The PDK used here is ASAP7 with modified .lib files: the timing, capacitance and power values were changed, while the .lef, .gds and wire RC files are unchanged. All results below are for the modified .lib, and differ from what the original PDK gives.

`src/rtl/alu_arbiter.sv`:
```
// alu_arbiter: round-robin arbiter giving two requesters a shared ALU with an IDLE/EXEC/DONE handshake
module alu #(
  parameter int DSIZE = 16
) (
  input  logic [2:0]       op,
  input  logic [DSIZE-1:0] a,
  input  logic [DSIZE-1:0] b,
  input  logic [DSIZE-1:0] imm,
  output logic [DSIZE-1:0] y
);
  always_comb
    y = op == 3'd0 ? a + b :
        op == 3'd1 ? a - b :
        op == 3'd2 ? a & b :
        op == 3'd3 ? a ^ b :
        op == 3'd4 ? a << imm :
        op == 3'd5 ? a >> imm :
        op == 3'd6 ? DSIZE'(a <= b) :
        op == 3'd7 ? a * b : '0;
endmodule

module alu_arbiter #(
  parameter int DSIZE = 16
) (
  input  logic             clk,
  input  logic             rst,
  input  logic             r0_valid,
  output logic             r0_ready,
  input  logic [2:0]       r0_op,
  input  logic [DSIZE-1:0] r0_a,
  input  logic [DSIZE-1:0] r0_b,
  input  logic [DSIZE-1:0] r0_imm,
  input  logic             r1_valid,
  output logic             r1_ready,
  input  logic [2:0]       r1_op,
  input  logic [DSIZE-1:0] r1_a,
  input  logic [DSIZE-1:0] r1_b,
  input  logic [DSIZE-1:0] r1_imm,
  output logic             rsp_valid,
  input  logic             rsp_ready,
  output logic             rsp_id,
  output logic [DSIZE-1:0] rsp_data,
  output logic             busy
);
  localparam logic [1:0] IDLE = 2'd0;
  localparam logic [1:0] EXEC = 2'd1;
  localparam logic [1:0] DONE = 2'd2;
  logic [1:0]       state;
  logic             last_grant;
  logic [2:0]       op_q;
  logic [DSIZE-1:0] a_q, b_q, imm_q, alu_y;
  logic             id_q;
  logic             idle;
  assign idle     = state == IDLE && !rst;
  assign r0_ready = idle && r0_valid && (!r1_valid || last_grant);
  assign r1_ready = idle && r1_valid && (!r0_valid || !last_grant);
  assign busy     = state != IDLE && !rst;
  alu #(.DSIZE(DSIZE)) u_alu (
    .op (op_q),
    .a  (a_q),
    .b  (b_q),
    .imm(imm_q),
    .y  (alu_y)
  );
  always_ff @(posedge clk) begin
    if (rst) begin
      state      <= IDLE;
      rsp_valid  <= 1'b0;
      rsp_data   <= '0;
      rsp_id     <= 1'b0;
      last_grant <= 1'b1;
      op_q       <= '0;
      a_q        <= '0;
      b_q        <= '0;
      imm_q      <= '0;
      id_q       <= 1'b0;
    end else if (state == IDLE) begin
      if (r0_ready || r1_ready) begin
        op_q       <= r1_ready ? r1_op : r0_op;
        a_q        <= r1_ready ? r1_a : r0_a;
        b_q        <= r1_ready ? r1_b : r0_b;
        imm_q      <= r1_ready ? r1_imm : r0_imm;
        id_q       <= r1_ready;
        last_grant <= r1_ready;
        state      <= EXEC;
      end
    end else if (state == EXEC) begin
      rsp_data  <= alu_y;
      rsp_id    <= id_q;
      rsp_valid <= 1'b1;
      state     <= DONE;
    end else if (state == DONE) begin
      if (rsp_ready) begin
        rsp_valid <= 1'b0;
        state     <= IDLE;
      end
    end else begin
      state <= IDLE;
    end
  end
endmodule

```
`config.mk`:
```
export PLATFORM = asap7
export DESIGN_NAME = alu_arbiter
export DESIGN_NICKNAME = d
export VERILOG_FILES = /design/src/rtl/alu_arbiter.sv
export SDC_FILE = /design/constraint.sdc
export NUM_CORES = 1
export LEC_CHECK = 0
export BUFFER_PORTS_ARGS = -buffer_cell BUFx2_ASAP7_75t_R
export CAP_MARGIN = 0
export CORE_MARGIN = 1.5
export CORE_UTILIZATION = 30
export CORNER = TC
export CTS_CLUSTER_DIAMETER = 8
export DETAILED_ROUTE_END_ITERATION = 7
export GPL_ROUTABILITY_DRIVEN = 0
export PLACE_DENSITY_LB_ADDON = 0.12
export SETUP_SLACK_MARGIN = 30.0
export SYNTH_ARGS = -nofsm -noshare
export SYNTH_HDL_FRONTEND = slang
export SYNTH_SLANG_ARGS = --single-unit
export TC_NLDM_LIB_FILES = /design/modified/asap7sc7p5t_AO_RVT_TT_nldm_211120.lib /design/modified/asap7sc7p5t_INVBUF_RVT_TT_nldm_220122.lib /design/modified/asap7sc7p5t_OA_RVT_TT_nldm_211120.lib /design/modified/asap7sc7p5t_SIMPLE_RVT_TT_nldm_211120.lib /design/modified/asap7sc7p5t_SEQ_RVT_TT_nldm_220123.lib
export TNS_END_PERCENT = 50
```
`constraint.sdc`:
```
# times in ps, capacitances in fF
create_clock -name clk -period 1620 [get_ports clk]
set_clock_uncertainty 10 [all_clocks]
set_input_delay 162 -clock clk [delete_from_list [all_inputs] [get_ports clk]]
set_output_delay 162 -clock clk [all_outputs]
set_load 10 [all_outputs]
```
`asap7_excerpts/config.mk`:
```
# Some lines of asap7/config.mk
# The design's config.mk overrides what is set with ?=.
export DONT_USE_CELLS          = *x1p*_ASAP7* *xp*_ASAP7*
export DONT_USE_CELLS          += SDF* ICG*
export IO_PLACER_H             ?= M4
export IO_PLACER_V             ?= M5
export MIN_ROUTING_LAYER       ?= M2
export MIN_CLK_ROUTING_LAYER   ?= M4
export MAX_ROUTING_LAYER       ?= M7
```
`asap7_excerpts/tech.lef`:
```
# Some lines of asap7/lef/asap7_tech_1x_201209.lef
LAYER M1
  TYPE ROUTING ;
  DIRECTION VERTICAL ;
  PITCH 0.036 ;
  WIDTH 0.018 ;
END M1
LAYER M2
  TYPE ROUTING ;
  DIRECTION HORIZONTAL ;
  WIDTH 0.018 ;
  PITCH 0.045 0.036 ;
END M2
LAYER M3
  TYPE ROUTING ;
  DIRECTION VERTICAL ;
  PITCH 0.036 ;
  WIDTH 0.018 ;
END M3
LAYER M4
  TYPE ROUTING ;
  DIRECTION HORIZONTAL ;
  PITCH 0.048 ;
  WIDTH 0.024 ;
END M4
LAYER M5
  TYPE ROUTING ;
  DIRECTION VERTICAL ;
  PITCH 0.048 ;
  WIDTH 0.024 ;
END M5
LAYER M6
  TYPE ROUTING ;
  DIRECTION HORIZONTAL ;
  PITCH 0.064 ;
  WIDTH 0.032 ;
END M6
LAYER M7
  TYPE ROUTING ;
  DIRECTION VERTICAL ;
  PITCH 0.064 ;
  WIDTH 0.032 ;
  TYPE ROUTING ;
  DIRECTION VERTICAL ;
END M7
# Some lines of asap7/lef/asap7sc7p5t_28_R_1x_220121a.lef
SITE asap7sc7p5t
  CLASS CORE ;
  SIZE 0.054 BY 0.270 ;
END asap7sc7p5t
```
`asap7_excerpts/setRC.tcl`:
```
# Some lines of asap7/setRC.tcl
# kohm/um and fF/um, for estimates until the routed wires are extracted.
set_layer_rc -layer M2 -resistance 4.62311E-02 -capacitance 1.84542E-01
set_layer_rc -layer M3 -resistance 3.63251E-02 -capacitance 1.53955E-01
set_layer_rc -layer M4 -resistance 2.03083E-02 -capacitance 1.89434E-01
set_layer_rc -layer M5 -resistance 1.93005E-02 -capacitance 1.71593E-01
set_layer_rc -layer M6 -resistance 1.18619E-02 -capacitance 1.76146E-01
set_layer_rc -layer M7 -resistance 1.25311E-02 -capacitance 1.47030E-01
set_wire_rc -signal -resistance 3.23151E-02 -capacitance 1.73323E-01
set_wire_rc -clock -resistance 5.13971E-02 -capacitance 1.44549E-01
```
`asap7_excerpts/modified/cells.lib`:
```
/* Modified .lib (not the original ASAP7 values) */
/* Excerpt of the modified library that the flow read. Cells: for some kinds of gate, the type with
   the most instances after synthesis of run 1. Some cells of the worst setup path after layout of
   run 1 are included. Some of that path's arcs have their delay table, with only the index points
   near the path's slews and loads. Where several tables fit an arc's edges, the slowest sets its
   delay; tables that set no delay on this path are left out. Further tables are examples, with
   their first few index points only. All files have the units and conditions of the first. Other
   cells, attributes and tables are omitted. */
/* /design/modified/asap7sc7p5t_AO_RVT_TT_nldm_211120.lib (modified) */
library (asap7sc7p5t_AO_RVT_TT_nldm_211120) {
  delay_model : table_lookup;
  capacitive_load_unit (1,ff);
  leakage_power_unit : "1pW";
  time_unit : "1ps";
  voltage_unit : "1V";
  nom_voltage : 0.7;
  lu_table_template (delay_template_7x7_x1) {
    variable_1 : input_net_transition;
    variable_2 : total_output_net_capacitance;
  }
  cell (AO21x1_ASAP7_75t_R) {
    area : 0.08748;
    leakage_power () {
      value : 192.919;
    }
    pin (Y) {
      direction : output;
      function : "(A1 * A2) + (B)";
      timing () {
        related_pin : "A2";
        timing_sense : positive_unate;
        timing_type : combinational;
        cell_fall (delay_template_7x7_x1) {
          index_1 ("5, 10");
          index_2 ("0.72, 1.44");
          values ( \
            "11.7176, 13.5878", \
            "12.599, 14.4714" \
          );
        }
      }
    }
    pin (A1) {
      direction : input;
      capacitance : 0.589387;
      rise_capacitance : 0.589387;
      fall_capacitance : 0.580328;
    }
    pin (A2) {
      direction : input;
      capacitance : 0.604221;
      rise_capacitance : 0.604221;
      fall_capacitance : 0.603787;
    }
    pin (B) {
      direction : input;
      capacitance : 0.604981;
      rise_capacitance : 0.598381;
      fall_capacitance : 0.604981;
    }
  }
}
/* /design/modified/asap7sc7p5t_INVBUF_RVT_TT_nldm_220122.lib (modified) */
library (asap7sc7p5t_INVBUF_RVT_TT_nldm_211120) {
  lu_table_template (delay_template_7x7_x1) {
    variable_1 : input_net_transition;
    variable_2 : total_output_net_capacitance;
  }
  cell (BUFx2_ASAP7_75t_R) {
    area : 0.0729;
    leakage_power () {
      value : 248.295;
    }
    pin (Y) {
      direction : output;
      function : "A";
      timing () {
        related_pin : "A";
        timing_sense : positive_unate;
        timing_type : combinational;
        cell_rise (delay_template_7x7_x1) {
          index_1 ("5, 10, 20");
          index_2 ("1.44, 2.88");
          values ( \
            "16.2821, 19.47", \
            "17.9913, 21.1121", \
            "21.0973, 24.2392" \
          );
        }
      }
    }
    pin (A) {
      direction : input;
      capacitance : 0.528936;
      rise_capacitance : 0.528936;
      fall_capacitance : 0.528888;
    }
  }
  cell (INVx1_ASAP7_75t_R) {
    area : 0.04374;
    leakage_power () {
      value : 122.27;
    }
    pin (Y) {
      direction : output;
      function : "!A";
      timing () {
        related_pin : "A";
        timing_sense : negative_unate;
        timing_type : combinational;
        cell_rise (delay_template_7x7_x1) {
          index_1 ("10, 20");
          index_2 ("1.44, 2.88");
          values ( \
            "6.38875, 9.5221", \
            "8.39773, 11.6405" \
          );
        }
      }
    }
    pin (A) {
      direction : input;
      capacitance : 0.489743;
      rise_capacitance : 0.489743;
      fall_capacitance : 0.489521;
    }
  }
}
/* /design/modified/asap7sc7p5t_OA_RVT_TT_nldm_211120.lib (modified) */
library (asap7sc7p5t_OA_RVT_TT_nldm_211120) {
  lu_table_template (delay_template_7x7_x1) {
    variable_1 : input_net_transition;
    variable_2 : total_output_net_capacitance;
  }
  power_lut_template (power_template_7x7_x1) {
    variable_1 : input_transition_time;
    variable_2 : total_output_net_capacitance;
  }
  cell (OA211x2_ASAP7_75t_R) {
    area : 0.11664;
    leakage_power () {
      value : 218.655;
    }
    pin (Y) {
      direction : output;
      function : "(A1 * B * C) + (A2 * B * C)";
      timing () {
        related_pin : "B";
        timing_sense : positive_unate;
        timing_type : combinational;
        when : "(A1 * A2 * C)";
        cell_fall (delay_template_7x7_x1) {
          index_1 ("5, 10");
          index_2 ("1.44, 2.88");
          values ( \
            "28.7738, 32.0613", \
            "30.205, 33.52" \
          );
        }
      }
      internal_power () {
        related_pin : "C";
        when : "(!A1 * A2 * B)";
        rise_power (power_template_7x7_x1) {
          index_1 ("5, 10, 20");
          index_2 ("1.44, 2.88, 5.76");
          values ( \
            "0.229888, 0.237439, 0.247087", \
            "0.22748, 0.235202, 0.245512", \
            "0.225766, 0.232895, 0.242585" \
          );
        }
      }
    }
    pin (A1) {
      direction : input;
      capacitance : 0.483211;
      rise_capacitance : 0.478292;
      fall_capacitance : 0.483211;
    }
    pin (A2) {
      direction : input;
      capacitance : 0.511739;
      rise_capacitance : 0.511484;
      fall_capacitance : 0.511739;
    }
    pin (B) {
      direction : input;
      capacitance : 0.389874;
      rise_capacitance : 0.389874;
      fall_capacitance : 0.383674;
    }
    pin (C) {
      direction : input;
      capacitance : 0.400409;
      rise_capacitance : 0.400409;
      fall_capacitance : 0.391897;
    }
  }
}
/* /design/modified/asap7sc7p5t_SIMPLE_RVT_TT_nldm_211120.lib (modified) */
library (asap7sc7p5t_SIMPLE_RVT_TT_nldm_211120) {
  lu_table_template (delay_template_7x7_x1) {
    variable_1 : input_net_transition;
    variable_2 : total_output_net_capacitance;
  }
  power_lut_template (power_template_7x7_x1) {
    variable_1 : input_transition_time;
    variable_2 : total_output_net_capacitance;
  }
  cell (AND2x2_ASAP7_75t_R) {
    area : 0.08748;
    leakage_power () {
      value : 242.653;
    }
    pin (Y) {
      direction : output;
      function : "(A * B)";
      timing () {
        related_pin : "B";
        timing_sense : positive_unate;
        timing_type : combinational;
        cell_rise (delay_template_7x7_x1) {
          index_1 ("10, 20, 40");
          index_2 ("1.44, 2.88");
          values ( \
            "12.8356, 15.0349", \
            "14.695, 16.878", \
            "17.8032, 20.0397" \
          );
        }
      }
    }
    pin (A) {
      direction : input;
      capacitance : 0.507492;
      rise_capacitance : 0.507492;
      fall_capacitance : 0.493608;
    }
    pin (B) {
      direction : input;
      capacitance : 0.552638;
      rise_capacitance : 0.552326;
      fall_capacitance : 0.552638;
    }
  }
  cell (FAx1_ASAP7_75t_R) {
    area : 0.20412;
    leakage_power () {
      value : 354.356;
    }
    pin (CON) {
      direction : output;
      function : "(!A * !B) + (!A * !CI) + (!B * !CI)";
      timing () {
        related_pin : "A";
        timing_sense : negative_unate;
        timing_type : combinational;
        when : "(!B * CI)";
        cell_fall (delay_template_7x7_x1) {
          index_1 ("10, 20");
          index_2 ("1.44, 2.88");
          values ( \
            "17.9502, 25.305", \
            "20.175, 27.5684" \
          );
        }
      }
      internal_power () {
        related_pin : "CI";
        when : "(!A * B)";
        rise_power (power_template_7x7_x1) {
          index_1 ("5, 10");
          index_2 ("0.72, 1.44, 2.88");
          values ( \
            "0.26543, 0.266461, 0.267438", \
            "0.263553, 0.26446, 0.265661" \
          );
        }
      }
    }
    pin (SN) {
      direction : output;
      function : "(A * B * !CI) + (A * !B * CI) + (!A * B * CI) + (!A * !B * !CI)";
    }
    pin (A) {
      direction : input;
      capacitance : 1.33368;
      rise_capacitance : 1.331;
      fall_capacitance : 1.33368;
    }
    pin (B) {
      direction : input;
      capacitance : 1.4576;
      rise_capacitance : 1.45698;
      fall_capacitance : 1.4576;
    }
    pin (CI) {
      direction : input;
      capacitance : 1.09096;
      rise_capacitance : 1.08938;
      fall_capacitance : 1.09096;
    }
  }
  cell (NAND2x1_ASAP7_75t_R) {
    area : 0.08748;
    leakage_power () {
      value : 122.256;
    }
    pin (Y) {
      direction : output;
      function : "(!A) + (!B)";
      timing () {
        related_pin : "A";
        timing_sense : negative_unate;
        timing_type : combinational;
        cell_rise (delay_template_7x7_x1) {
          index_1 ("5, 10");
          index_2 ("0.72, 1.44");
          values ( \
            "6.22626, 8.00478", \
            "7.2555, 9.0924" \
          );
        }
      }
    }
    pin (A) {
      direction : input;
      capacitance : 0.762441;
      rise_capacitance : 0.762441;
      fall_capacitance : 0.734558;
    }
    pin (B) {
      direction : input;
      capacitance : 0.762555;
      rise_capacitance : 0.761409;
      fall_capacitance : 0.762555;
    }
  }
  cell (NOR2x1_ASAP7_75t_R) {
    area : 0.08748;
    leakage_power () {
      value : 192.848;
    }
    pin (Y) {
      direction : output;
      function : "(!A * !B)";
      timing () {
        related_pin : "B";
        timing_sense : negative_unate;
        timing_type : combinational;
        cell_fall (delay_template_7x7_x1) {
          index_1 ("160, 320");
          index_2 ("1.44, 2.88");
          values ( \
            "28.5781, 38.7792", \
            "38.6091, 52.2219" \
          );
        }
      }
    }
    pin (A) {
      direction : input;
      capacitance : 0.710966;
      rise_capacitance : 0.684258;
      fall_capacitance : 0.710966;
    }
    pin (B) {
      direction : input;
      capacitance : 0.722198;
      rise_capacitance : 0.722198;
      fall_capacitance : 0.720444;
    }
  }
  cell (OR2x2_ASAP7_75t_R) {
    area : 0.08748;
    leakage_power () {
      value : 202.751;
    }
    pin (Y) {
      direction : output;
      function : "(A) + (B)";
      timing () {
        related_pin : "A";
        timing_sense : positive_unate;
        timing_type : combinational;
        cell_rise (delay_template_7x7_x1) {
          index_1 ("5, 10, 20");
          index_2 ("1.44, 2.88, 5.76");
          values ( \
            "17.9425, 21.2142, 27.0668", \
            "19.6533, 22.9404, 28.7958", \
            "22.9188, 26.1636, 32.0165" \
          );
        }
      }
    }
    pin (A) {
      direction : input;
      capacitance : 0.374971;
      rise_capacitance : 0.366639;
      fall_capacitance : 0.374971;
    }
    pin (B) {
      direction : input;
      capacitance : 0.385365;
      rise_capacitance : 0.385365;
      fall_capacitance : 0.384474;
    }
  }
  cell (XNOR2x2_ASAP7_75t_R) {
    area : 0.16038;
    leakage_power () {
      value : 435.228;
    }
    pin (Y) {
      direction : output;
      function : "(A * B) + (!A * !B)";
      timing () {
        related_pin : "B";
        timing_sense : negative_unate;
        timing_type : combinational;
        when : "!A";
        cell_rise (delay_template_7x7_x1) {
          index_1 ("20, 40, 80");
          index_2 ("1.44, 2.88");
          values ( \
            "27.1594, 29.9027", \
            "31.2653, 34.0061", \
            "36.9401, 39.687" \
          );
        }
      }
    }
    pin (A) {
      direction : input;
      capacitance : 0.807304;
      rise_capacitance : 0.803766;
      fall_capacitance : 0.807304;
    }
    pin (B) {
      direction : input;
      capacitance : 0.780489;
      rise_capacitance : 0.780489;
      fall_capacitance : 0.693689;
    }
  }
}
/* /design/modified/asap7sc7p5t_SEQ_RVT_TT_nldm_220123.lib (modified) */
library (asap7sc7p5t_SEQ_RVT_TT_nldm_220123) {
  lu_table_template (delay_template_7x7) {
    variable_1 : input_net_transition;
    variable_2 : total_output_net_capacitance;
  }
  power_lut_template (passive_power_template_7x1) {
    variable_1 : input_transition_time;
  }
  cell (DFFHQNx1_ASAP7_75t_R) {
    area : 0.2916;
    leakage_power () {
      value : 330.821;
    }
    pin (QN) {
      direction : output;
      function : "IQN";
      timing () {
        related_pin : "CLK";
        timing_sense : non_unate;
        timing_type : rising_edge;
        cell_rise (delay_template_7x7) {
          index_1 ("5, 10, 20, 40");
          index_2 ("23.04, 46.08");
          values ( \
            "116.677, 191.113", \
            "118.093, 192.537", \
            "120.77, 195.206", \
            "125.199, 199.639" \
          );
        }
      }
    }
    pin (CLK) {
      direction : input;
      capacitance : 0.417768;
      rise_capacitance : 0.417531;
      fall_capacitance : 0.417768;
      internal_power () {
        when : "(!D * !QN)";
        fall_power (passive_power_template_7x1) {
          index_1 ("5, 10, 20");
          values ( \
            "0.77468, 0.770047, 0.762083" \
          );
        }
      }
    }
    pin (D) {
      direction : input;
      capacitance : 0.491763;
      rise_capacitance : 0.491763;
      fall_capacitance : 0.489021;
    }
    ff (IQN,IQNN) {
      clocked_on : "CLK";
      next_state : "!D";
    }
  }
}
```
(results with the modified .lib)
**Use of the excerpt's cells after synthesis of run 1**

Cells by type:

| cell | count | area (µm²) |
|---|---|---|
| INVx1 | 188 | 8.223 |
| AO21x1 | 125 | 10.935 |
| NOR2x1 | 119 | 10.410 |
| BUFx2 | 119 | 8.675 |
| OA211x2 | 115 | 13.414 |
| AND2x2 | 113 | 9.885 |
| NAND2x1 | 100 | 8.748 |
| FAx1 | 82 | 16.738 |
| XNOR2x2 | 77 | 12.349 |
| DFFHQNx1 | 73 | 21.287 |
| OR2x2 | 47 | 4.112 |
| other types (29) | 302 | 36.989 |
| total | 1460 | 161.765 |

**Cell delays on the worst setup path of the routed design of run 1**

With extracted wires. A load is pins plus wire; the timer also models wire resistance, so a delay can differ from the table's value at that load.

- Kind: register -> register
- Clock arrival at the launching flip-flop: 55.8 ps

Arc by arc:

| cell | timing arc | edges | wire delay to the input (ps) | slew at the input (ps) | fanout | load capacitance (fF) | cell delay (ps) | output arrival (ps) |
|---|---|---|---|---|---|---|---|---|
| DFFHQNx1 | CLK to QN | rise to rise | 0.0 | 16.3 | 24 | 24.61 | 120.0 | 175.8 |
| NOR2x1 | B to Y | rise to fall | 10.3 | 196.6 | 2 | 1.57 | 31.8 | 217.9 |
| XNOR2x2 | B to Y | fall to rise | 0.1 | 36.7 | 1 | 0.87 | 29.5 | 247.5 |
| XNOR2x2 | B to Y | rise to fall | 0.1 | 8.7 | 1 | 1.51 | 29.4 | 277.0 |
| FAx1 | B to SN | fall to fall | 0.1 | 10.5 | 2 | 1.74 | 50.8 | 327.9 |
| XOR2x2 | A to Y | fall to fall | 0.2 | 49.1 | 2 | 1.46 | 32.8 | 360.9 |
| XOR2x2 | A to Y | fall to rise | 0.1 | 10.5 | 1 | 1.54 | 28.4 | 389.4 |
| FAx1 | B to SN | rise to fall | 0.1 | 10.8 | 1 | 0.58 | 31.4 | 420.9 |
| INVx1 | A to Y | fall to rise | 0.0 | 20.0 | 1 | 1.52 | 8.5 | 429.5 |
| FAx1 | B to SN | rise to fall | 0.1 | 10.1 | 4 | 3.90 | 84.7 | 514.3 |
| OA211x2 | A1 to Y | fall to fall | 0.3 | 102.9 | 1 | 1.32 | 42.3 | 556.9 |
| AOI21x1 | B to Y | fall to rise | 0.1 | 12.9 | 3 | 1.77 | 10.4 | 567.4 |
| AND2x2 | B to Y | rise to rise | 0.1 | 22.3 | 2 | 2.59 | 16.6 | 584.2 |
| FAx1 | A to CON | rise to fall | 0.4 | 10.6 | 2 | 1.69 | 19.3 | 603.9 |
| XOR2x2 | A to Y | fall to rise | 0.1 | 30.6 | 1 | 0.84 | 31.7 | 635.7 |
| XNOR2x2 | B to Y | rise to fall | 0.1 | 9.9 | 1 | 0.68 | 27.9 | 663.7 |
| AO21x1 | A2 to Y | fall to fall | 0.1 | 8.3 | 1 | 0.83 | 12.5 | 676.3 |
| AO221x1 | C to Y | fall to fall | 0.1 | 7.3 | 1 | 0.66 | 18.3 | 694.7 |
| AO21x1 | B to Y | fall to fall | 0.0 | 7.2 | 1 | 0.74 | 13.3 | 708.0 |
| AO221x1 | C to Y | fall to fall | 0.1 | 6.1 | 1 | 0.64 | 18.1 | 726.2 |
| AO221x1 | C to Y | fall to fall | 0.0 | 7.2 | 1 | 0.48 | 17.8 | 744.0 |
| OA211x2 | B to Y | fall to fall | 0.0 | 6.8 | 1 | 0.55 | 27.3 | 771.3 |

- Arrival time: 771.3 ps
- Data required time: 1661.6 ps
- Path slack: 890.3 ps

(results with the modified .lib)
==> impl_metrics.py, run 1 <==
metrics = {
    "power": {
        "p_comb_share_pct": 52.0,
        "internal_power_mw": 0.216,
        "clockPowerShare_pct": 17.1,
        "switching_share_pct": 35.8,
        "power_density_mw_per_mm2": 1980,
        "p_leak_nw": 264,
        "p_seq_share_pct": 30.8,
        "ir_drop_uv": 524,
        "p_switching_mw": 0.121,
    },
    "floorplan": {
        "die_w_um": 26.2,
        "initial_core_util_pct": 30.4,
        "dieArea_um2": 688,
        "row_count": 85,
        "dieHeight_um": 26.2,
        "io_pins": 128,
        "coreArea_um2": 532,
    },
    "layout": {
        "nets": 1665,
        "drive_gt1_share_pct": 41.4,
        "diodes": 0,
        "area_growth_pct": 5.41,
        "nFillCells": 2660,
        "seqCellArea_um2": 21.3,
        "finalInstanceArea_um2": 171,
        "multiInputGateArea_um2": 123,
    },
    "setup_path": {
        "startpoint": "a_q[2]",
        "cp.required_ps": 1662,
        "worstReg2RegStart": "a_q[2]",
        "cp_max_fo": 24,
        "path_class": "reg2reg",
        "cp-start-kind": "register",
        "arrival_ps": 771,
        "worst_setup_path_end_kind": "register",
    },
    "clock_tree": {
        "cts_hold_buf": 0,
        "htreeDepth": 3,
        "cts.sinks": 73,
        "cts_setup_buffers": 0,
        "cts_resized": 0,
        "cts.path.max_buffers": 2,
        "tritoncts": "done",
        "numCtsBuffers": 9,
        "clk_pin_slew_ps": 18,
        "cts_root_buf": "BUFx8",
        "worstSkewPairLatency_ps": 58,
    },
    "detailed_routing": {
        "vias": 12700,
        "drc": 0,
        "drt_iter0_markers": 286,
        "avgViaCountPerCell": 7.71,
        "routedWlPerCell_um": 3.03,
        "routed_wl_um": 5010,
        "first_pass_iters": 4,
        "ant_nets": 0,
    },
    "sta": {
        "setup_violations": 0,
        "drv_slew": 0,
        "hold_viol_final": 0,
        "max_freq_ghz": 1.37,
        "rsz0062_at_grt": "false",
        "slew_headroom_pct": 30.1,
        "finalCriticalPeriod_ps": 730,
        "fin_crit_sh_pct": 45.0,
        "finalSetupTns_ps": 0,
        "worstMarginPinSlew_ps": 224,
    },
    "place": {
        "dp_hpwl_um": 3850,
        "dpl_cell_area_um2": 167,
        "portBuffers": 127,
    },
    "global_route": {
        "track_usage_pct": 8.64,
        "grt_use_m3_pct": 16.5,
        "busiest_layer": "M2",
        "grt_use_m4_pct": 2.63,
        "grt_max_degree": 105,
        "m2_usage_pct": 20.8,
        "overflow": 0,
        "grt_pass1_wl_um": 7270,
        "grt_pass1_vias": 11500,
    },
    "yosys": {
        "synth_comb_area_leader": "simple AND/OR/NAND/NOR gates",
        "syn_area_um2": 162,
        "ys_warn_count": 1,
        "ys_seq_elements": 73,
        "synthAdderAreaFrac_pct": 13.3,
        "syn-num-nets": 1649,
        "synth-xor-area-share_pct": 12.3,
        "ys.flop_type": "DFFHQNx1",
        "synth_top_cells_by_count": "188 x INVx1, 125 x AO21x1, 119 x BUFx2, 119 x NOR2x1, 115 x OA211x2",
        "synth.most_common_cell": "INVx1",
        "synthDistinctLibCells": 40,
        "synth_compound_area_share_pct": 23.4,
        "synthSimpleGateAreaFrac_pct": 26.7,
        "yosys-top-cells-area": "DFFHQNx1 13%, FAx1 10%, OA211x2 8.3%",
        "ys_async_sr_fraction_pct": 0,
        "syn_avg_cell_area_um2": 0.111,
        "synth_seq_area_share_pct": 13.2,
        "synth_top_area_cell": "DFFHQNx1",
        "synth_top_area_share_pct": 13.2,
        "netlist_instances": 1460,
    },
    "hold_path": {
        "hp-class": "reg2reg",
        "min-delay-start": "rsp_data[1]",
    },
    "outcome": {
        "status": "completed",
    },
    "job": {
        "cap_violations": 0,
    },
}
[per-stage QoR]
step	util [%]	setup WS [ps]	hold WS (ps)	std cells	power, mW
after global placement	31.4	900	33.1	1635	0.282
after global routing	32.1	860	35.2	1651	0.349
final	32.1	890	32.6	1651	0.337
after floorplan	-	930	31.1	1460	0.255
after detailed placement	31.4	890	32.8	1635	0.281
after CTS	32.1	887	33.0	1651	0.339
[worst max-delay path: stages, from the launching register on]
cell and delay, ps:
DFFHQNx1 120, NOR2x1 32, XNOR2x2 29, XNOR2x2 29
FAx1 51, XOR2x2 33, XOR2x2 28, FAx1 31
INVx1 9, FAx1 85, OA211x2 42, AOI21x1 10
AND2x2 17, FAx1 19, XOR2x2 32, XNOR2x2 28
AO21x1 13, AO221x1 18, AO21x1 13, AO221x1 18
AO221x1 18, OA211x2 27
[power groups by stage]
stage                     logic [mW]  clock network (mW)  registers [mW]
after detailed placement       0.175                   0           0.107
final                          0.176              0.0578           0.104
after floorplan                0.164                   0          0.0911
after CTS                      0.175              0.0596           0.104
after global routing           0.182              0.0616           0.105
after global placement         0.175                   0           0.107
[state kept, by name (all words and copies together), names as in the netlist]
signal	count
a_q	16
b_q	16
id_q	1
imm_q	16
last_grant	1
op_q	3
rsp_data	16
rsp_id	1
rsp_valid	1
state	2
[worst paths after layout]
path,to,slack (ps),depth (start not counted)
worst max-delay path,rsp_data[10],890,21
worst min-delay path,rsp_data[1],33,1
worst max register to register,rsp_data[10],890,21
worst min register to register,rsp_data[1],33,1
[per-layer routing]
metal | up-vias | routed length [um]
M1 | 4660 | -
M2 | 7214 | 2140
M3 | 741 | 2300
M4 | 104 | 419
M5 | 2 | 148
M6 | 2 | 0
M7 | - | 0
[kinds of logic after synthesis]
| logic type | after synthesis |
|---|---|
| xor gates and xnor gates | 124 |
| buffers and inverters | 316 |
| DFF | 73 |
| AOI/OAI and AO/OA | 342 |
| adders and majority gates | 119 |
| and+or+nand+nor | 486 |
[final cells by class]
| class | instances | area share [%] |
|---|---|---|
| well taps | 170 | 2.91 |
| inverters | 188 | 4.82 |
| clock buffers | 11 | 1.44 |
| flip-flops and latches | 73 | 12.5 |
| multi-input cells | 1071 | 71.9 |
| clock inverters | 5 | 0.684 |
| repair buffers | 133 | 5.77 |
[placed cells by master, fill, tap and decap left out, types with 9 or more instances in the layout]
| master | Yosys | routed |
|---|---|---|
| AND2x2 | 113 | 113 |
| AND3x1 | 47 | 47 |
| AND4x1 | 12 | 12 |
| AO21x1 | 125 | 125 |
| AO221x1 | 29 | 29 |
| AOI21x1 | 9 | 9 |
| BUFx2 | 119 | 127 |
| BUFx8 | 0 | 9 |
| DFFHQNx1 | 73 | 73 |
| FAx1 | 82 | 82 |
| INVx1 | 188 | 188 |
| MAJx2 | 37 | 37 |
| NAND2x1 | 100 | 100 |
| NOR2x1 | 119 | 119 |
| OA211x2 | 115 | 115 |
| OA21x2 | 24 | 24 |
| OAI21x1 | 11 | 11 |
| OR2x2 | 47 | 47 |
| OR3x1 | 30 | 30 |
| OR4x1 | 12 | 12 |
| XNOR2x2 | 77 | 77 |
| XOR2x2 | 41 | 41 |
Power figures use the tool's default switching activity.
==> inputs of run 2 (changes only) <==
==> constraint.sdc (replaced) <==
# times in ps, capacitances in fF
create_clock -name clk -period 620 [get_ports clk]
set_clock_uncertainty 10 [all_clocks]
set_input_delay 62 -clock clk [delete_from_list [all_inputs] [get_ports clk]]
set_output_delay 62 -clock clk [all_outputs]
set_load 10 [all_outputs]
(results with the modified .lib)
==> run 2 against run 1 <==
  * Clock power grew 110%
  * Sequential power grew 130%
  * Combinational power grew to 2.9 times the previous value
  * The flow now finishes with violations (setup timing)
  * Largest cell class unchanged
  * Maximum frequency grew 17%
  * Sequential share of layout area shrank 0.58 points
  * Count of clock-buffer cells in the layout shrank 1
  * Critical path depth grew 2
  * Power grew to 2.6 times the previous value
  * Flip-flop and latch count is the same
  * Routed wire length grew 1.3%
  * Critical endpoint unchanged
==> impl_metrics.py, run 2 (synthesized netlist as in run 1, its figures left out) <==
metrics = {
    "layout": {
        "nets": 1755,
        "diodes": 0,
        "area_growth_pct": 10.6,
        "drive_gt1_share_pct": 45.0,
        "final_cell_mix": "187 x INVx1, 127 x BUFx2, 125 x AO21x1, 117 x NOR2x1, 115 x OA211x2",
        "layoutNonFillerInstCount": 1741,
        "layout_commonest_cell": "INVx1",
    },
    "clock_tree": {
        "cts.path.max_buffers": 2,
        "clk_pin_slew_ps": 17,
        "cts_root_buf": "BUFx8",
        "htreeDepth": 3,
        "cts_hold_buf": 0,
        "worstSkewPairLatency_ps": 56,
        "numCtsBuffers": 9,
        "tritoncts": "done",
        "cts.sinks": 73,
    },
    "sta": {
        "rsz0062_at_grt": "true",
        "hold_viol_final": 0,
        "setup_slack_ps": -1.62,
        "max_freq_ghz": 1.61,
        "drv_slew": 0,
        "fin_crit_sh_pct": 100,
        "finalCriticalPeriod_ps": 622,
        "setup_violations": 1,
        "worstMarginPinSlew_ps": 207,
        "slew_headroom_pct": 35.5,
    },
    "setup_path": {
        "cp-start-kind": "register",
        "cp_max_fo": 17,
        "arrival_ps": 662,
        "worstReg2RegStart": "b_q[2]",
        "crit_top_cell": "FAx1",
        "crit_chain": "BUFx5 -> NOR2x1 -> FAx1 -> INVx1 -> FAx1 -> INVx1 -> AND3x1 -> FAx1 -> XOR2x2 -> FAx1 -> BUFx6f -> INVx1 -> AO221x1 -> AND2x2 -> FAx1 -> XOR2x2 -> XNOR2x2 -> AO21x1 -> AO221x1 -> AO21x1 -> AO221x1 -> AO221x1 -> OA211x2",
        "cp.required_ps": 660,
        "r2r-end": "rsp_data[10]",
        "worst_setup_path_end_kind": "register",
        "crit_path_top_delay_cell": "FAx1",
        "rr_worst_depth": 23,
        "cpPeakStageDelay_ps": 61,
        "regToRegSetupSlack_ps": -2,
        "path_class": "reg2reg",
    },
    "outcome": {
        "status": "finished, violations left",
        "violations": "setup timing",
    },
    "detailed_routing": {
        "drc": 0,
        "wl_m2_um": 2120,
        "wl_m3_um": 2360,
        "vias": 13300,
        "drt_iter0_markers": 323,
        "ant_nets": 0,
        "routed_wl_um": 5080,
        "m4_length_um": 445,
        "routedWlPerCell_um": 2.92,
        "avgViaCountPerCell": 7.64,
        "first_pass_iters": 5,
    },
    "place": {
        "dp_hpwl_um": 4070,
        "portBuffers": 127,
        "dp_cells": 1708,
    },
    "global_route": {
        "track_usage_pct": 8.77,
        "grt_max_degree": 59,
        "grt_pass1_wl_um": 7390,
        "overflow": 0,
        "grt_pass1_vias": 11700,
    },
    "hold_path": {
        "whs_endpoint": "imm_q[7]",
        "hold_depth": 3,
        "min-delay-start": "r1_imm[7]",
        "hp-class": "in2reg",
    },
    "floorplan": {
        "dieHeight_um": 26.2,
        "row_count": 85,
        "io_pins": 128,
        "initial_core_util_pct": 30.4,
        "die_w_um": 26.2,
        "coreArea_um2": 532,
        "dieArea_um2": 688,
    },
    "power": {
        "ir_drop_uv": 1110,
        "power_density_mw_per_mm2": 4900,
        "p_total_mw": 0.876,
        "p_leak_nw": 295,
    },
    "job": {
        "cap_violations": 0,
    },
}
-- run 2: cell count changes in the layout (fill, tap and decap cells not counted), sizes merged --
cell,delta
BUF,+89
INV,+1
-- run 2: worst max-delay path by stage --
stage	to	startpoint
3_5_place_dp	rsp_data[10]	b_q[3]
6_report	rsp_data[10]	b_q[2]
2_1_floorplan	rsp_data[10]	a_q[4]
4_1_cts	rsp_data[10]	a_q[5]
3_3_place_gp	rsp_data[10]	b_q[3]
5_1_grt	rsp_data[10]	a_q[6]
-- run 2: area by class of cell --
| type | count | area [um^2] |
|---|---|---|
| tap | 170 | 4.96 |
| sequential | 73 | 21.3 |
| inverter | 188 | 8.24 |
| fill | 2710 | 353 |
| clock buffer | 10 | 1.78 |
| clock inverter | 6 | 1.24 |
| multi-input combinational | 1071 | 123 |
| timing repair buffer | 223 | 18.7 |
-- run 2: report_power, final --
| part | switching (mW) | internal (mW) | total [mW] |
|---|---|---|---|
| logic | 0.235 | 0.279 | 0.514 |
| registers | 0.0181 | 0.222 | 0.240 |
| clock network | 0.0590 | 0.0630 | 0.122 |
-- run 2: repair_timing --
item | 4_1_cts | 5_1_grt
pin swaps | 19 | 24
setup endpoints to repair | 7 | 9
gates resized for setup | 5 | 15
setup buffers | 2 | 15
-- run 2: critical path, delay by kind of cell (launching register included) --
| family | cells | cell delay [ps] |
|---|---|---|
| fa+ha+maj | 5 | 205 |
| compound gates | 7 | 128 |
| xor+xnor | 3 | 94 |
| buf+inv | 5 | 80 |
| simple gates | 3 | 51 |
| flops | 1 | 44 |
-- run 2: per-stage QoR --
step | utilization (%) | hold slack (ps) | instance area, um^2 | setup TNS (ps) | worst slack (ps)
after floorplan | - | 31.1 | 163 | -146 | -48.1
after global placement | 32.7 | 32.7 | 174 | -9.74 | -4.22
after detailed placement | 32.7 | 33.7 | 174 | -18.3 | -7.50
after CTS | 33.3 | 12.5 | 177 | -10.8 | -5.50
after global routing | 33.7 | 12.8 | 179 | -83.2 | -27.1
final | 33.7 | 19.5 | 179 | -1.62 | -1.62
-- run 2: layer usage --
metal | up-vias | global-route usage (%) | part of all wire, %
M1 | 4836 | - | -
M5 | 4 | 2.02 | 2.9
M2 | 7557 | 20.7 | 42
M4 | 126 | 2.99 | 8.8
M3 | 771 | 17.0 | 46
M7 | - | 0 | 0
M6 | 2 | 0 | 0.16
==> inputs of run 3 (changes only) <==
==> constraint.sdc (replaced) <==
# times in ps, capacitances in fF
create_clock -name clk -period 620 [get_ports clk]
set_clock_uncertainty 10 [all_clocks]
set_input_delay 62 -clock clk [delete_from_list [all_inputs] [get_ports clk]]
set_output_delay 62 -clock clk [all_outputs]
set_load 5 [all_outputs]
(results with the modified .lib)
==> run 3 against run 2 <==
  * The run still ends with setup timing unresolved
  * Final cell count is 0.46% lower
  * Sequential power barely moved
  * First-iteration DRC count increased by 14%
  * Critical path depth rose by 1
  * Setup slack got worse by 4.9 ps
  * Global-route usage fell by 0.058 points
  * Clock power rose by 31%
  * Maximum frequency fell by 0.79%
  * Routed wire length down 0.43%
  * Count of clock-buffer cells in the layout increased by 5
==> impl_metrics.py, run 3 (synthesized netlist as in run 1, its figures left out) <==
metrics = {
    "detailed_routing": {
        "first_pass_iters": 4,
        "wl_m3_um": 2360,
        "wl_m2_um": 2070,
        "vias": 13200,
        "m4_length_um": 453,
        "ant_nets": 0,
        "drt_iter0_markers": 369,
        "routedWlPerCell_um": 2.92,
        "drc": 0,
        "avgViaCountPerCell": 7.59,
        "routed_wl_um": 5050,
    },
    "setup_path": {
        "cp-start-kind": "register",
        "arrival_ps": 669,
        "worst_setup_path_end_kind": "register",
        "cp_max_fo": 4,
        "path_class": "reg2reg",
        "cp.required_ps": 662,
    },
    "outcome": {
        "violations": "setup timing",
        "status": "finished, violations left",
    },
    "power": {
        "p_leak_nw": 292,
        "p_total_mw": 0.901,
        "ir_drop_uv": 1240,
        "power_density_mw_per_mm2": 5060,
    },
    "sta": {
        "setup_violations": 3,
        "fin_crit_sh_pct": 101,
        "hold_viol_final": 0,
        "setup_slack_ps": -6.56,
        "drv_slew": 0,
        "finalSetupTns_ps": -8.25,
        "rsz0062_at_grt": "true",
        "max_freq_ghz": 1.60,
        "worstMarginPinSlew_ps": 227,
        "slew_headroom_pct": 29.1,
        "finalCriticalPeriod_ps": 627,
    },
    "layout": {
        "finalInstanceArea_um2": 178,
        "area_growth_pct": 10.1,
        "diodes": 0,
        "final_cell_mix": "187 x INVx1, 127 x BUFx2, 125 x AO21x1, 119 x NOR2x1, 115 x OA211x2",
        "nets": 1747,
        "drive_gt1_share_pct": 44.5,
        "layout_commonest_cell": "INVx1",
    },
    "clock_tree": {
        "numCtsBuffers": 9,
        "worstSkewPairLatency_ps": 57,
        "cts.path.max_buffers": 2,
        "cts_root_buf": "BUFx8",
        "cts_hold_buf": 0,
        "clk_pin_slew_ps": 16,
        "cts.sinks": 73,
        "tritoncts": "done",
        "htreeDepth": 3,
    },
    "floorplan": {
        "io_pins": 128,
        "dieArea_um2": 688,
        "dieHeight_um": 26.2,
        "coreArea_um2": 532,
        "row_count": 85,
        "die_w_um": 26.2,
        "initial_core_util_pct": 30.4,
    },
    "global_route": {
        "track_usage_pct": 8.71,
        "grt_pass1_wl_um": 7380,
        "grt_pass1_vias": 11900,
        "overflow": 0,
        "grt_max_degree": 73,
    },
    "hold_path": {
        "hp-class": "in2reg",
    },
    "job": {
        "cap_violations": 0,
    },
    "place": {
        "dp_hpwl_um": 4040,
        "portBuffers": 127,
        "place_ws_ps": -16.1,
        "dpl_cell_area_um2": 174,
    },
}
run 3: changes by cell type in the layout (fill, tap and decap cells not counted), sizes merged:
cell and delta:
BUF -3, CKINVDC -2, INV -3
run 3: repair_timing:
item	in CTS	in global routing
pin swaps	16	12
endpoints found under the hold margin	0	0
cloned	0	0
setup endpoints to repair	6	9
setup buffers	3	7
gates resized for setup	4	2
run 3: area by class of cell:
type	instances	area, um^2
clock inverters	1	0.350
multi-input cells	1071	123
flip-flops and latches	73	21.3
fillers	2745	354
well taps	170	4.96
clock buffers	15	3.24
repair buffers	215	17.4
inverters	188	8.24
run 3: stage by stage:
| step | instances | hold slack (ps) | utilization, % |
|---|---|---|---|
| floorplan | 1460 | 31.1 | - |
| global placement | 1707 | 32.8 | 32.6 |
| detailed placement | 1707 | 33.7 | 32.6 |
| CTS | 1726 | 15.2 | 33.4 |
| global route | 1733 | 13.8 | 33.5 |
| finish | 1733 | 19.0 | 33.5 |
run 3: worst max-delay path, stage by stage (launching register included):
cell	delay (ps)
DFFHQNx1	45
OR2x2	26
FAx1	49
BUFx3	25
FAx1	42
BUFx3	22
NOR2x1	9
FAx1	34
INVx1	9
FAx1	31
INVx1	8
FAx1	50
BUFx3	23
OA211x2	27
AOI21x1	9
AND2x2	14
FAx1	17
XOR2x2	31
XNOR2x2	29
AO21x1	12
AO221x1	19
AO21x1	13
AO221x1	18
AO221x1	18
OA211x2	27
run 3: where the power goes:
part	switching, mW	total (mW)	leakage (nW)	internal (mW)
sequential	0.0176	0.240	23.6	0.222
clock	0.0561	0.160	9.05	0.104
combinational	0.225	0.501	259	0.276
total	0.298	0.901	292	0.602
run 3: routing by layer:
layer / vias to the layer above / track usage [%]
M1: 4824 / -
M2: 7471 / 20.3
M3: 726 / 16.9
M4: 121 / 3.03
M5: 8 / 2.22
M6: 2 / 0
M7: - / 0
run 3: final timing paths:
kind	startpoint	to	slack, ps	cells past startpoint
setup / recovery	b_q[3]	rsp_data[10]	-7	24
hold / removal	r1_b[6]	b_q[6]	19	3
setup reg to reg	b_q[3]	rsp_data[10]	-7	24
hold reg to reg	rsp_data[1]	rsp_data[1]	33	1
